$ cat src/rtl/psum_drain_pkg.sv
// rtl/psum_drain_pkg.sv - PE array configuration constants and drain types
// Purpose: shared widths of the PE column (PEROW lanes, PSUMDWD-bit psums,
//          DWD-bit quantized words) plus the per-vector drain configuration.
// Ports:   none (package).
package psum_drain_pkg;

  localparam int PEROW     = 16;
  localparam int DWD       = 8;
  localparam int PSUMDWD   = 16;
  localparam int DRSHIFTWD = 5;

  typedef struct packed {
    logic                 relu_en;
    logic [DRSHIFTWD-1:0] shift;
  } DRconf;

  typedef enum logic {
    DR_IDLE = 1'b0,
    DR_SEND = 1'b1
  } dr_state_e;

endpackage

$ cat src/rtl/psum_drain_if.sv
// rtl/psum_drain_if.sv - POUT input and global-buffer output handshakes of psum_drain
// Purpose: bundles the upstream psum vector handshake and the downstream beat
//          handshake. slave = drain side, master = PE / global buffer side.
// Signals: POUT_rdy/POUT_ack/i_Psum/i_drconf (vector in),
//          GB_rdy/GB_ack/o_Out/o_last (beat out).
interface psum_drain_if #(
  parameter int OUTN = 4
);
  import psum_drain_pkg::*;

  logic                          POUT_rdy;
  logic                          POUT_ack;
  logic [PEROW-1:0][PSUMDWD-1:0] i_Psum;
  DRconf                         i_drconf;
  logic                          GB_rdy;
  logic                          GB_ack;
  logic [OUTN-1:0][DWD-1:0]      o_Out;
  logic                          o_last;

  modport slave (
    input  POUT_rdy, i_Psum, i_drconf, GB_ack,
    output POUT_ack, GB_rdy, o_Out, o_last
  );

  modport master (
    output POUT_rdy, i_Psum, i_drconf, GB_ack,
    input  POUT_ack, GB_rdy, o_Out, o_last
  );

endinterface

$ cat src/rtl/psum_drain_quant.sv
// rtl/psum_drain_quant.sv - single-lane ReLU / rounding shift / saturation
// Purpose: combinational quantizer of one signed PSUMDWD-bit psum to DWD bits.
// Ports:   psum_i  signed psum (two's complement bits)
//          conf_i  {relu_en, shift}
//          q_o     saturated signed DWD-bit result
module psum_quant
  import psum_drain_pkg::*;
(
  input  logic [PSUMDWD-1:0] psum_i,
  input  DRconf              conf_i,
  output logic [DWD-1:0]     q_o
);

  // One guard bit so adding the rounding constant can never wrap.
  localparam int XW = PSUMDWD + 1;
  localparam logic [DRSHIFTWD-1:0] SHIFT_CAP = DRSHIFTWD'(PSUMDWD);
  localparam logic signed [XW-1:0] QMAX = XW'((2 ** (DWD - 1)) - 1);
  localparam logic signed [XW-1:0] QMIN = XW'(-(2 ** (DWD - 1)));

  logic signed [XW-1:0] x_ext;
  logic signed [XW-1:0] rnd;
  logic signed [XW-1:0] sum;
  logic signed [XW-1:0] shr;

  always_comb begin
    x_ext = $signed({psum_i[PSUMDWD-1], psum_i});
    if (conf_i.relu_en && psum_i[PSUMDWD-1]) begin
      x_ext = '0;
    end
    rnd = '0;
    sum = x_ext;
    shr = x_ext;
    if (conf_i.shift >= SHIFT_CAP) begin
      // Every magnitude bit is shifted out; only the sign survives.
      shr = {XW{x_ext[XW-1]}};
    end else if (conf_i.shift != '0) begin
      rnd = XW'(1) << (conf_i.shift - DRSHIFTWD'(1));
      sum = x_ext + rnd;
      shr = sum >>> conf_i.shift;
    end
    if (shr > QMAX) begin
      q_o = QMAX[DWD-1:0];
    end else if (shr < QMIN) begin
      q_o = QMIN[DWD-1:0];
    end else begin
      q_o = shr[DWD-1:0];
    end
  end

endmodule

$ cat src/rtl/psum_drain.sv
// rtl/psum_drain.sv - PE column drain: quantize psum vectors, buffer, serialize to GB
// Purpose: accepts PEROW-lane psum vectors, quantizes them on the write path,
//          stores up to DEPTH vectors and emits each as BEATS beats of OUTN words.
// Ports:   i_clk    clock
//          i_rst    synchronous active-high reset
//          bus      psum_drain_if.slave (POUT in, GB out)
//          o_count  FIFO occupancy in vectors
module psum_drain
  import psum_drain_pkg::*;
#(
  parameter int DEPTH = 2,
  parameter int OUTN  = 4
) (
  input  logic                  i_clk,
  input  logic                  i_rst,
  psum_drain_if.slave           bus,
  output logic [$clog2(DEPTH):0] o_count
);

  localparam int BEATS = PEROW / OUTN;
  localparam int AW    = $clog2(DEPTH);
  localparam int BW    = (BEATS > 1) ? $clog2(BEATS) : 1;
  localparam int CW    = AW + 1;
  localparam logic [CW-1:0] FULL      = CW'(DEPTH);
  localparam logic [BW-1:0] LAST_BEAT = BW'(BEATS - 1);

  logic [PEROW-1:0][DWD-1:0] qvec;
  logic [PEROW-1:0][DWD-1:0] mem_q [DEPTH];
  logic [PEROW-1:0][DWD-1:0] head;
  logic [AW-1:0]             wr_q;
  logic [AW-1:0]             rd_q;
  logic [CW-1:0]             count_q;
  logic [CW-1:0]             count_d;
  logic                      ack_q;
  dr_state_e                 state_q;
  dr_state_e                 state_d;
  logic [BW-1:0]             beat_q;
  logic [BW-1:0]             beat_d;
  logic                      gb_rdy_q;
  logic                      gb_rdy_d;
  logic                      last_q;
  logic                      last_d;
  logic                      push;
  logic                      gb_xfer;
  logic                      pop;

  for (genvar l = 0; l < PEROW; l++) begin : g_lane
    psum_quant u_quant (
      .psum_i (bus.i_Psum[l]),
      .conf_i (bus.i_drconf),
      .q_o    (qvec[l])
    );
  end

  // Acceptance uses the registered ack only, so a pop never frees a slot
  // for a push in the same cycle.
  assign push    = bus.POUT_rdy && ack_q;
  assign gb_xfer = gb_rdy_q && bus.GB_ack;
  assign pop     = gb_xfer && (beat_q == LAST_BEAT);

  always_comb begin
    count_d = count_q;
    case ({push, pop})
      2'b10:   count_d = count_q + CW'(1);
      2'b01:   count_d = count_q - CW'(1);
      default: count_d = count_q;
    endcase
  end

  always_ff @(posedge i_clk) begin
    if (i_rst) begin
      wr_q    <= '0;
      rd_q    <= '0;
      count_q <= '0;
      ack_q   <= 1'b0;
    end else begin
      if (push) wr_q <= wr_q + AW'(1);
      if (pop)  rd_q <= rd_q + AW'(1);
      count_q <= count_d;
      ack_q   <= (count_d != FULL);
    end
  end

  always_ff @(posedge i_clk) begin
    if (push && !i_rst) begin
      mem_q[wr_q] <= qvec;
    end
  end

  // Output FSM: state register
  always_ff @(posedge i_clk) begin
    if (i_rst) begin
      state_q  <= DR_IDLE;
      beat_q   <= '0;
      gb_rdy_q <= 1'b0;
      last_q   <= 1'b0;
    end else begin
      state_q  <= state_d;
      beat_q   <= beat_d;
      gb_rdy_q <= gb_rdy_d;
      last_q   <= last_d;
    end
  end

  // Output FSM: next state. count_d is used so a vector pushed into an
  // empty FIFO is presented the very next cycle.
  always_comb begin
    state_d = state_q;
    beat_d  = beat_q;
    case (state_q)
      DR_IDLE: begin
        if (count_d != '0) begin
          state_d = DR_SEND;
          beat_d  = '0;
        end
      end
      DR_SEND: begin
        if (gb_xfer) begin
          if (beat_q != LAST_BEAT) begin
            beat_d = beat_q + BW'(1);
          end else begin
            beat_d = '0;
            if (count_d == '0) state_d = DR_IDLE;
          end
        end
      end
      default: state_d = DR_IDLE;
    endcase
  end

  // Output FSM: outputs, registered through the state register process.
  always_comb begin
    gb_rdy_d = (state_d == DR_SEND);
    last_d   = (state_d == DR_SEND) && (beat_d == LAST_BEAT);
  end

  // Beat data depends only on registered pointer/beat, never on GB_ack.
  always_comb begin
    head      = mem_q[rd_q];
    bus.o_Out = '0;
    if (gb_rdy_q) begin
      bus.o_Out = head[int'(beat_q) * OUTN +: OUTN];
    end
  end

  assign bus.POUT_ack = ack_q;
  assign bus.GB_rdy   = gb_rdy_q;
  assign bus.o_last   = last_q;
  assign o_count      = count_q;

endmodule

$ cat src/flat_wrapper.sv
// flat-port wrapper written by rule: the top's interface ports become plain ports
module psum_drain_flat import psum_drain_pkg::*;
#(
  parameter int DEPTH = 2,
  parameter int OUTN  = 4
)
  (i_clk, i_rst, o_count, bus_POUT_rdy, bus_i_Psum, bus_i_drconf, bus_GB_ack, bus_POUT_ack, bus_GB_rdy, bus_o_Out, bus_o_last);
  psum_drain_if #(.OUTN(OUTN)) bus_i ();
  input  logic i_clk;
  input  logic i_rst;
  output logic [$clog2(DEPTH):0] o_count;
  input wire logic [$bits(bus_i.POUT_rdy)-1:0] bus_POUT_rdy;
  input wire logic [$bits(bus_i.i_Psum)-1:0] bus_i_Psum;
  input wire logic [$bits(bus_i.i_drconf)-1:0] bus_i_drconf;
  input wire logic [$bits(bus_i.GB_ack)-1:0] bus_GB_ack;
  output wire logic [$bits(bus_i.POUT_ack)-1:0] bus_POUT_ack;
  output wire logic [$bits(bus_i.GB_rdy)-1:0] bus_GB_rdy;
  output wire logic [$bits(bus_i.o_Out)-1:0] bus_o_Out;
  output wire logic [$bits(bus_i.o_last)-1:0] bus_o_last;
  assign bus_i.POUT_rdy = bus_POUT_rdy;
  assign bus_i.i_Psum = bus_i_Psum;
  assign bus_i.i_drconf = bus_i_drconf;
  assign bus_i.GB_ack = bus_GB_ack;
  assign bus_POUT_ack = bus_i.POUT_ack;
  assign bus_GB_rdy = bus_i.GB_rdy;
  assign bus_o_Out = bus_i.o_Out;
  assign bus_o_last = bus_i.o_last;
  psum_drain #(.DEPTH(DEPTH), .OUTN(OUTN)) u_core (.i_clk(i_clk), .i_rst(i_rst), .bus(bus_i), .o_count(o_count));
endmodule
$ cat config.mk
export PLATFORM = asap7
export DESIGN_NAME = psum_drain_flat
export DESIGN_NICKNAME = d
export VERILOG_FILES = /design/src/rtl/psum_drain_pkg.sv /design/src/rtl/psum_drain_if.sv /design/src/rtl/psum_drain_quant.sv /design/src/rtl/psum_drain.sv /design/src/flat_wrapper.sv
export SDC_FILE = /design/constraint.sdc
export NUM_CORES = 2
export LEC_CHECK = 0
export CORE_AREA = 2 2 35.5 42.4
export CORNER = BC
export CTS_BUF_LIST = BUFx16f_ASAP7_75t_R
export DETAILED_ROUTE_END_ITERATION = 12
export DIE_AREA = 0 0 37.5 44.4
export DONT_BUFFER_PORTS = 1
export PLACE_DENSITY = 0.83
export RECOVER_POWER = 50
export REMOVE_ABC_BUFFERS = 1
export SETUP_SLACK_MARGIN = 40.0
export SYNTH_ARGS = -nofsm -noshare
export SYNTH_HDL_FRONTEND = slang
export SYNTH_SLANG_ARGS = --single-unit
$ cat constraint.sdc
# times in ps, capacitances in fF
create_clock -name i_clk -period 660 [get_ports i_clk]
set_input_delay 33 -clock i_clk [delete_from_list [all_inputs] [get_ports i_clk]]
set_output_delay 33 -clock i_clk [all_outputs]
set_load 2 [all_outputs]
; Word level (Yosys, flattened, before mapping)
; Memory sizes are Yosys's and may differ from the RTL's. A register that Yosys moved wholly into a read port is not among the register bits.
; Index checks and enable logic that the tools add are counted.
[totals]
ramBits = 256
output_inout_bits = 37
inputBits = 266
elab_cells = 215
n_memories = 1
ff_bits = 9
[memory_table]
columns = memory, depth, word_bits, rd, rd_clocked_by_memory_dff, wr, line
row1 = u_core.mem_q, 2, 128, 1, 1, 1, psum_drain.sv:28  ; logic [PEROW-1:0][DWD-1:0] mem_q [DEPTH];
[op_classes]
eq_ne = 6
order_cmp = 33
n_mux = 95
n_addsub = 22
shift = 25
bitwise_logic = 1
reduce_logical = 25
[op_table]
columns = op, count
row1 = $mux 17, 48
row2 = $add 17x17->17, 16
row3 = $gt 17x8->1 const B, 16
row4 = $lt 17x8->1 const B, 16
row5 = $sshr 17x5->17, 16
row6 = $mux 8, 32
row7 = $shiftx 16x5->4, 8
row8 = $mux 32, 1
row9 = $logic_and 1x1->1, 21
row10 = $shl 1x5->17 const A, 1
row11 = $mux 1, 8
row12 = $pmux 2 s2, 2
row13 = $eq 2x2->1 const B, 3
row14 = $mux 2, 3
row15 = $ge 5x5->1 const B, 1
row16 = $reduce_bool 5->1, 1
row17 = $sub 5x1->5 const B, 1
row18 = $add 2x1->2 const B, 2
row19 = $ne 2x2->1 const B, 2
row20 = $add 1x1->1 const B, 2
row21 = $eq 2x1->1 const B, 1
row22 = $logic_not 2->1, 1
row23 = $pmux 1 s2, 1
row24 = $reduce_bool 2->1, 1
row25 = other kinds (3), 3

; Logic depth before layout (Yosys ltp)
[logic_depth]
word_depth = 10
ltp_mapped = 23

; Modules after synthesis
; Synthesis repeated with hierarchy kept, for this count alone.
[hier_totals]
hier_cells = 8381
hier_area_um2 = 929.446
[by_module_without_submodules]
columns = mod, area_each_um2, cells_each, seq_area_each_um2, instances
row1 = psum_quant, 46.641, 435, 0.000, 16
row2 = psum_drain, 183.183, 1421, 77.566, 1

; Worst setup path before layout
; OpenSTA, ideal clock, no wires.
[synth_timing]
path_type = in2reg
from = in bus_i_drconf[4]
to = mem u_core.mem_q[1][6] in the netlist's numbering
required_ps = 644.9
slack_ps = 92.7
path_stages = 21
arrival_ps = 552.3
setup_time_ps = 15.1
cell_sequence = BUFx6f -> NOR2x1 -> BUFx2 -> AND3x1 -> BUFx2 -> INVx1 -> FAx1 -> AND5x1 -> OA21x2 -> OA211x2 -> AO211x2 -> BUFx3 -> OA21x2 -> XNOR2x2 -> AO222x2 -> OA31x2 -> AND2x2 -> OR5x1 -> OAI21x1 -> AO21x1 -> OA21x2
[synth_via]
elab_chain_len = 9
elab_cells_between_ends = 12
classes_between = add/sub (2) / order compare (3) / shift (2) / mux (4) / reduce/logical (1)
[synth_rtl]
columns = element, line
row1 = start: declaration, flat_wrapper.sv:14  ; input wire logic [$bits(bus_i.i_drconf)-1:0] bus_i_drconf;
row2 = $sub 5x1->5, psum_drain_quant.sv:37  ; rnd = XW'(1) << (conf_i.shift - DRSHIFTWD'(1));
row3 = $shl 1x5->17, psum_drain_quant.sv:37
row4 = $add 17x17->17, psum_drain_quant.sv:38  ; sum = x_ext + rnd;
row5 = $sshr 17x5->17, psum_drain_quant.sv:39  ; shr = sum >>> conf_i.shift;
row6 = $mux 17, psum_drain_quant.sv:36  ; end else if (conf_i.shift != '0) begin
row7 = $mux 17 *, psum_drain_quant.sv:33  ; if (conf_i.shift >= SHIFT_CAP) begin
row8 = $lt 17x8->1, psum_drain_quant.sv:43  ; end else if (shr < QMIN) begin
row9 = $mux 8, psum_drain_quant.sv:43
row10 = $mux 8 *, psum_drain_quant.sv:41  ; if (shr > QMAX) begin
row11 = end: declaration, psum_drain.sv:28
; Every way passes the cells marked *; elsewhere a longest branch is shown, timed or not.

; Final worst setup path
[layout_timing]
from = in bus_i_drconf[2]
to = mem u_core.mem_q[1][113] in the netlist's numbering
; The elaborated chain is that of the path after synthesis.

==> impl_summary.md <==
STA
The worst slew margin relative to its limit is -0.4073. Based on the critical path, the design can be clocked at up to 1.439 GHz. The number of setup violations in the final report is 224. The worst hold margin is 6.702 ps. The slew of the pin with the lowest slew margin is 450.3 ps. The final period demand of the worst path is 694.9 ps.

Adding up every negative setup slack in the final design gives -4822 ps. Setup repair after global routing left no endpoint under its margin. In the finished design, the share of the clock period the worst path needs comes to 1.053. The total count of max-transition violations in the final report is 300. Once routing completed, OpenROAD measured the worst setup slack at -34.90 ps. The maximum clock skew at final layout is 5.778 ps. The final-report hold violation count is 0.

Floorplan
The initialized floorplan defines 149 standard-cell rows. The core region area is 1345 um2. The die is 37.50 um wide. The initial utilization of the core area, before any placement, comes to 0.6451. The die boundary height is 44.40 um.

During I/O placement, the number of pins put on the boundary was 303. The die covers 1665 um2.

Job
The max capacitance violation total is 0.

CTS
After clock tree synthesis, the clock-pin slew on the worst setup and hold paths is 15 ps. Clock tree synthesis selected as its root buffer the cell BUFx16f_ASAP7_75t_R. Counting along the longest clock path gives a buffer depth of 3.

The insertion delay to the later sink of the worst-skew pair is 61 ps. The number of clock buffers inserted by TritonCTS is 16. CTS built an H-tree with a depth of 1.

The CTS tree is done. The number of sinks handled by clock tree synthesis is 266.

Placement
The HPWL after detailed placement is 23.81 mm. The count of buffers added on input and output ports is 0. At the end of routability-driven placement, the weighted congestion stood at 0.6807. The standard cell area after detailed placement is 919.7 um2.

Critical path
Traced cell by cell, the critical path runs through BUFx24 > BUFx2 > BUFx24 > AND2x2 > AND4x2 > BUFx2 > BUFx2 > OA222x2 > AO31x2 > AO21x1 > BUFx3 > NAND3x1 > BUFx3 > NAND3x1 > OR4x1 > AO21x1 > AO21x1 > OA31x2 > OR4x1 > NAND2x1 > OA21x2. The maximum fanout count along the critical path is 163. The number of buffers and inverters on the critical path is 7.

The longest individual stage delay on the worst path is 77 ps. The kind of cell with the highest combined delay along the critical path is buffers and inverters. The startpoint class of the critical path is a primary input.

The slowest cell on the critical path is AND2x2_ASAP7_75t_R. STA puts the critical path data required time at 711 ps. The critical path is of the in -> reg type. The worst setup path is captured at a flop.

Data arrives at the worst endpoint at 746 ps.

Synthesis
The register bit count reported by yosys is 266. The number of instances in the synthesized netlist is 7805. The sequential fraction of the synthesis area is 0.08942.

Yosys attributes the largest share of cell area to DFFHQNx1_ASAP7_75t_R, XNOR2x2_ASAP7_75t_R, OA211x2_ASAP7_75t_R. The count of warnings emitted by yosys is 1. Yosys instantiated no cell more often than AND2x2_ASAP7_75t_R.

In the synthesized netlist the async set-or-reset flop fraction comes to 0. The average instance in the mapped netlist occupies 0.1111 um2. The share of synthesized area in the top cell type comes to 0.08942.

Synthesis instantiated 54 different standard cells from the library. In the synthesized netlist, the cells that appear most often are AND2x2_ASAP7_75t_R, AO21x1_ASAP7_75t_R, BUFx2_ASAP7_75t_R, NAND2x1_ASAP7_75t_R, OA211x2_ASAP7_75t_R. The leading register cell type out of synthesis is DFFHQNx1_ASAP7_75t_R.

The cell type contributing the most total cell area after synthesis is DFFHQNx1_ASAP7_75t_R. The post-synthesis instance area is 867.5 um2.

GRT
Entering global routing, the biggest net connects 164 pins. The first global-routing pass estimated 43.83 mm of wire. The via count of the first global-routing pass is 72810.

Global routing finished with a remaining overflow of 0. Across every metal layer, demand over resource in global routing totals 0.2145.

Drt
Dividing the detail-routed via count by the number of cells gives 10.02. Detailed routing inserted a total of 85070 vias. In the detailed route, the total length drawn on M3 is 14.10 mm. The pre-antenna-repair detailed-routing pass consisted of 5 iterations.

The final antenna-violating net count is 0. For this run, design rule violations remaining after detail routing come to 0. The aggregate routed wire length is 31.67 mm. The detailed-route wire length per cell is 3.730 um.

The detailed router put a total of 7.374 mm of wire on M2. Wire segments on M4 add up to 6.911 mm in the final route. The number of design-rule violations left by the first detailed-router iteration is 2802.

Finish
Once layout is done, the placed cells without fillers occupy 930.7 um2. Relative to the synthesized area, the layout overhead comes to 7.294%. The net count of the finished layout is 8391.

The final design utilization is 0.6921. The share of cells above drive strength 1 is 0.4610. The number of antenna diodes in the final layout is 0. The fill cell total of the finished layout is 6606.

Power
In this run the power density over the cells is 4104 nW/um2. VDD sags by at most 3.207 mV. Summing internal, switching and leakage power gives 3820 uW.

For this design the static power due to leakage is 0.6900 uW.

Min path
The worst hold path belongs to the class in -> reg.

Run status
The run finished, with violations left. The checks that failed: max-slew violations, negative setup slack.
==> stage by stage <==
stage | instances | setup slack, ps
6_report | 8492 | -34.90
5_1_grt | 8492 | 25.72
4_1_cts | 8482 | 54.78
3_5_place_dp | 8433 | -63.05
3_3_place_gp | 8431 | -98.91
2_1_floorplan | 7096 | -503.5
==> per-layer routing <==
layer  vias up  part of all wire  global-route usage
M1       29550                 -                   -
M7           -            0.0071             0.01226
M5         162             0.092              0.1154
M6          57            0.0047            0.003400
M3        9643              0.45              0.4170
M4        1853              0.22              0.1195
M2       43810              0.23              0.3942
==> logic make-up (layout without fill, tap and decap cells) <==
kind of cell / Yosys count / in the layout / synth area share
simple gates: 3027 / 3027 / 0.3271
compound gates: 2892 / 2892 / 0.4105
buf+inv: 1136 / 1450 / 0.08380
xor+xnor: 432 / 432 / 0.07997
flops: 266 / 266 / 0.08942
fa+ha+maj: 52 / 52 / 0.009211
==> worst paths after layout <==
path | startpoint | end | slack, ps | cells after the start
setup / recovery | bus_i_drconf[2] | u_core.mem_q[1][113]$_DFFE_PP_ | -35 | 21
hold reg to reg | u_core.mem_q[1][37]$_DFFE_PP_ | u_core.mem_q[1][37]$_DFFE_PP_ | 36 | 1
hold / removal | bus_GB_ack | u_core.bus.o_last$_SDFF_PP0_ | 7 | 4
setup reg to reg | u_core.beat_q[1]$_SDFF_PP0_ | u_core.beat_q[0]$_SDFF_PP0_ | 176 | 10
==> power by group <==
part           internal, uW  switching (uW)  total, uW
clock network           261             256        517
logic                  1130            1060       2190
registers               965             143       1110
==> state kept, by name, indices dropped and copies added (netlist names), named ones only <==
name	flops
u_core.state_q	1
u_core.bus.o_last	1
u_core.beat_q	2
u_core.rd_q	1
u_core.mem_q	256
u_core.wr_q	1
u_core.o_count	2
u_core.bus.POUT_ack	1
==> cells in the final DEF (no fill, tap or decap), types with 62 or more instances in the layout <==
cell and instances:
AND5x1_ASAP7_75t_R 90, OA21x2_ASAP7_75t_R 492, NOR3x1_ASAP7_75t_R 64, BUFx3_ASAP7_75t_R 809, NAND2x1_ASAP7_75t_R 561, INVx1_ASAP7_75t_R 421
OA211x2_ASAP7_75t_R 547, OR4x1_ASAP7_75t_R 142, DFFHQNx1_ASAP7_75t_R 265, OA31x2_ASAP7_75t_R 62, BUFx6f_ASAP7_75t_R 118, AND2x2_ASAP7_75t_R 695
AND4x1_ASAP7_75t_R 158, AOI21x1_ASAP7_75t_R 135, OR3x1_ASAP7_75t_R 329, XNOR2x2_ASAP7_75t_R 398, AO21x1_ASAP7_75t_R 643, NOR2x1_ASAP7_75t_R 232
AO31x2_ASAP7_75t_R 63, OAI21x1_ASAP7_75t_R 198, OR2x2_ASAP7_75t_R 204, AND3x1_ASAP7_75t_R 416, AO32x1_ASAP7_75t_R 122, AOI211x1_ASAP7_75t_R 98
AO211x2_ASAP7_75t_R 66, AO221x1_ASAP7_75t_R 173, AOI22x1_ASAP7_75t_R 101
==> worst register-to-register path, stage delays in order, from the launching register on <==
cell and delay (ps):
DFFHQNx1_ASAP7_75t_R 129, INVx1_ASAP7_75t_R 143, NAND2x1_ASAP7_75t_R 67, XNOR2x2_ASAP7_75t_R 34
NAND2x1_ASAP7_75t_R 7, OA21x2_ASAP7_75t_R 14, OA211x2_ASAP7_75t_R 24, OR4x1_ASAP7_75t_R 26
BUFx2_ASAP7_75t_R 14, INVx1_ASAP7_75t_R 5, BUFx2_ASAP7_75t_R 12
==> area by class of cell <==
| cell class | count | area (um2) | share of cell area |
|---|---|---|---|
| tap | 373 | 10.88 | 0.01169 |
| clock buffer | 18 | 5.774 | 0.006203 |
| inverter | 427 | 18.90 | 0.02030 |
| multi-input combinational | 6403 | 717.8 | 0.7712 |
| timing repair buffer | 995 | 98.42 | 0.1057 |
| clock inverter | 10 | 1.414 | 0.001519 |
| sequential | 266 | 77.59 | 0.08337 |
==> what timing repair did <==
action / CTS / global route
pin swaps: 3 / 18
gates cloned: 4 / 3
setup endpoints to repair: 224 / 224
hold endpoints to repair: 24 / 0
setup buffers: 3 / 4
hold buffers: 14 / 0
resized for setup: 3 / 9
Note: power is estimated with default switching activity, not from simulation.
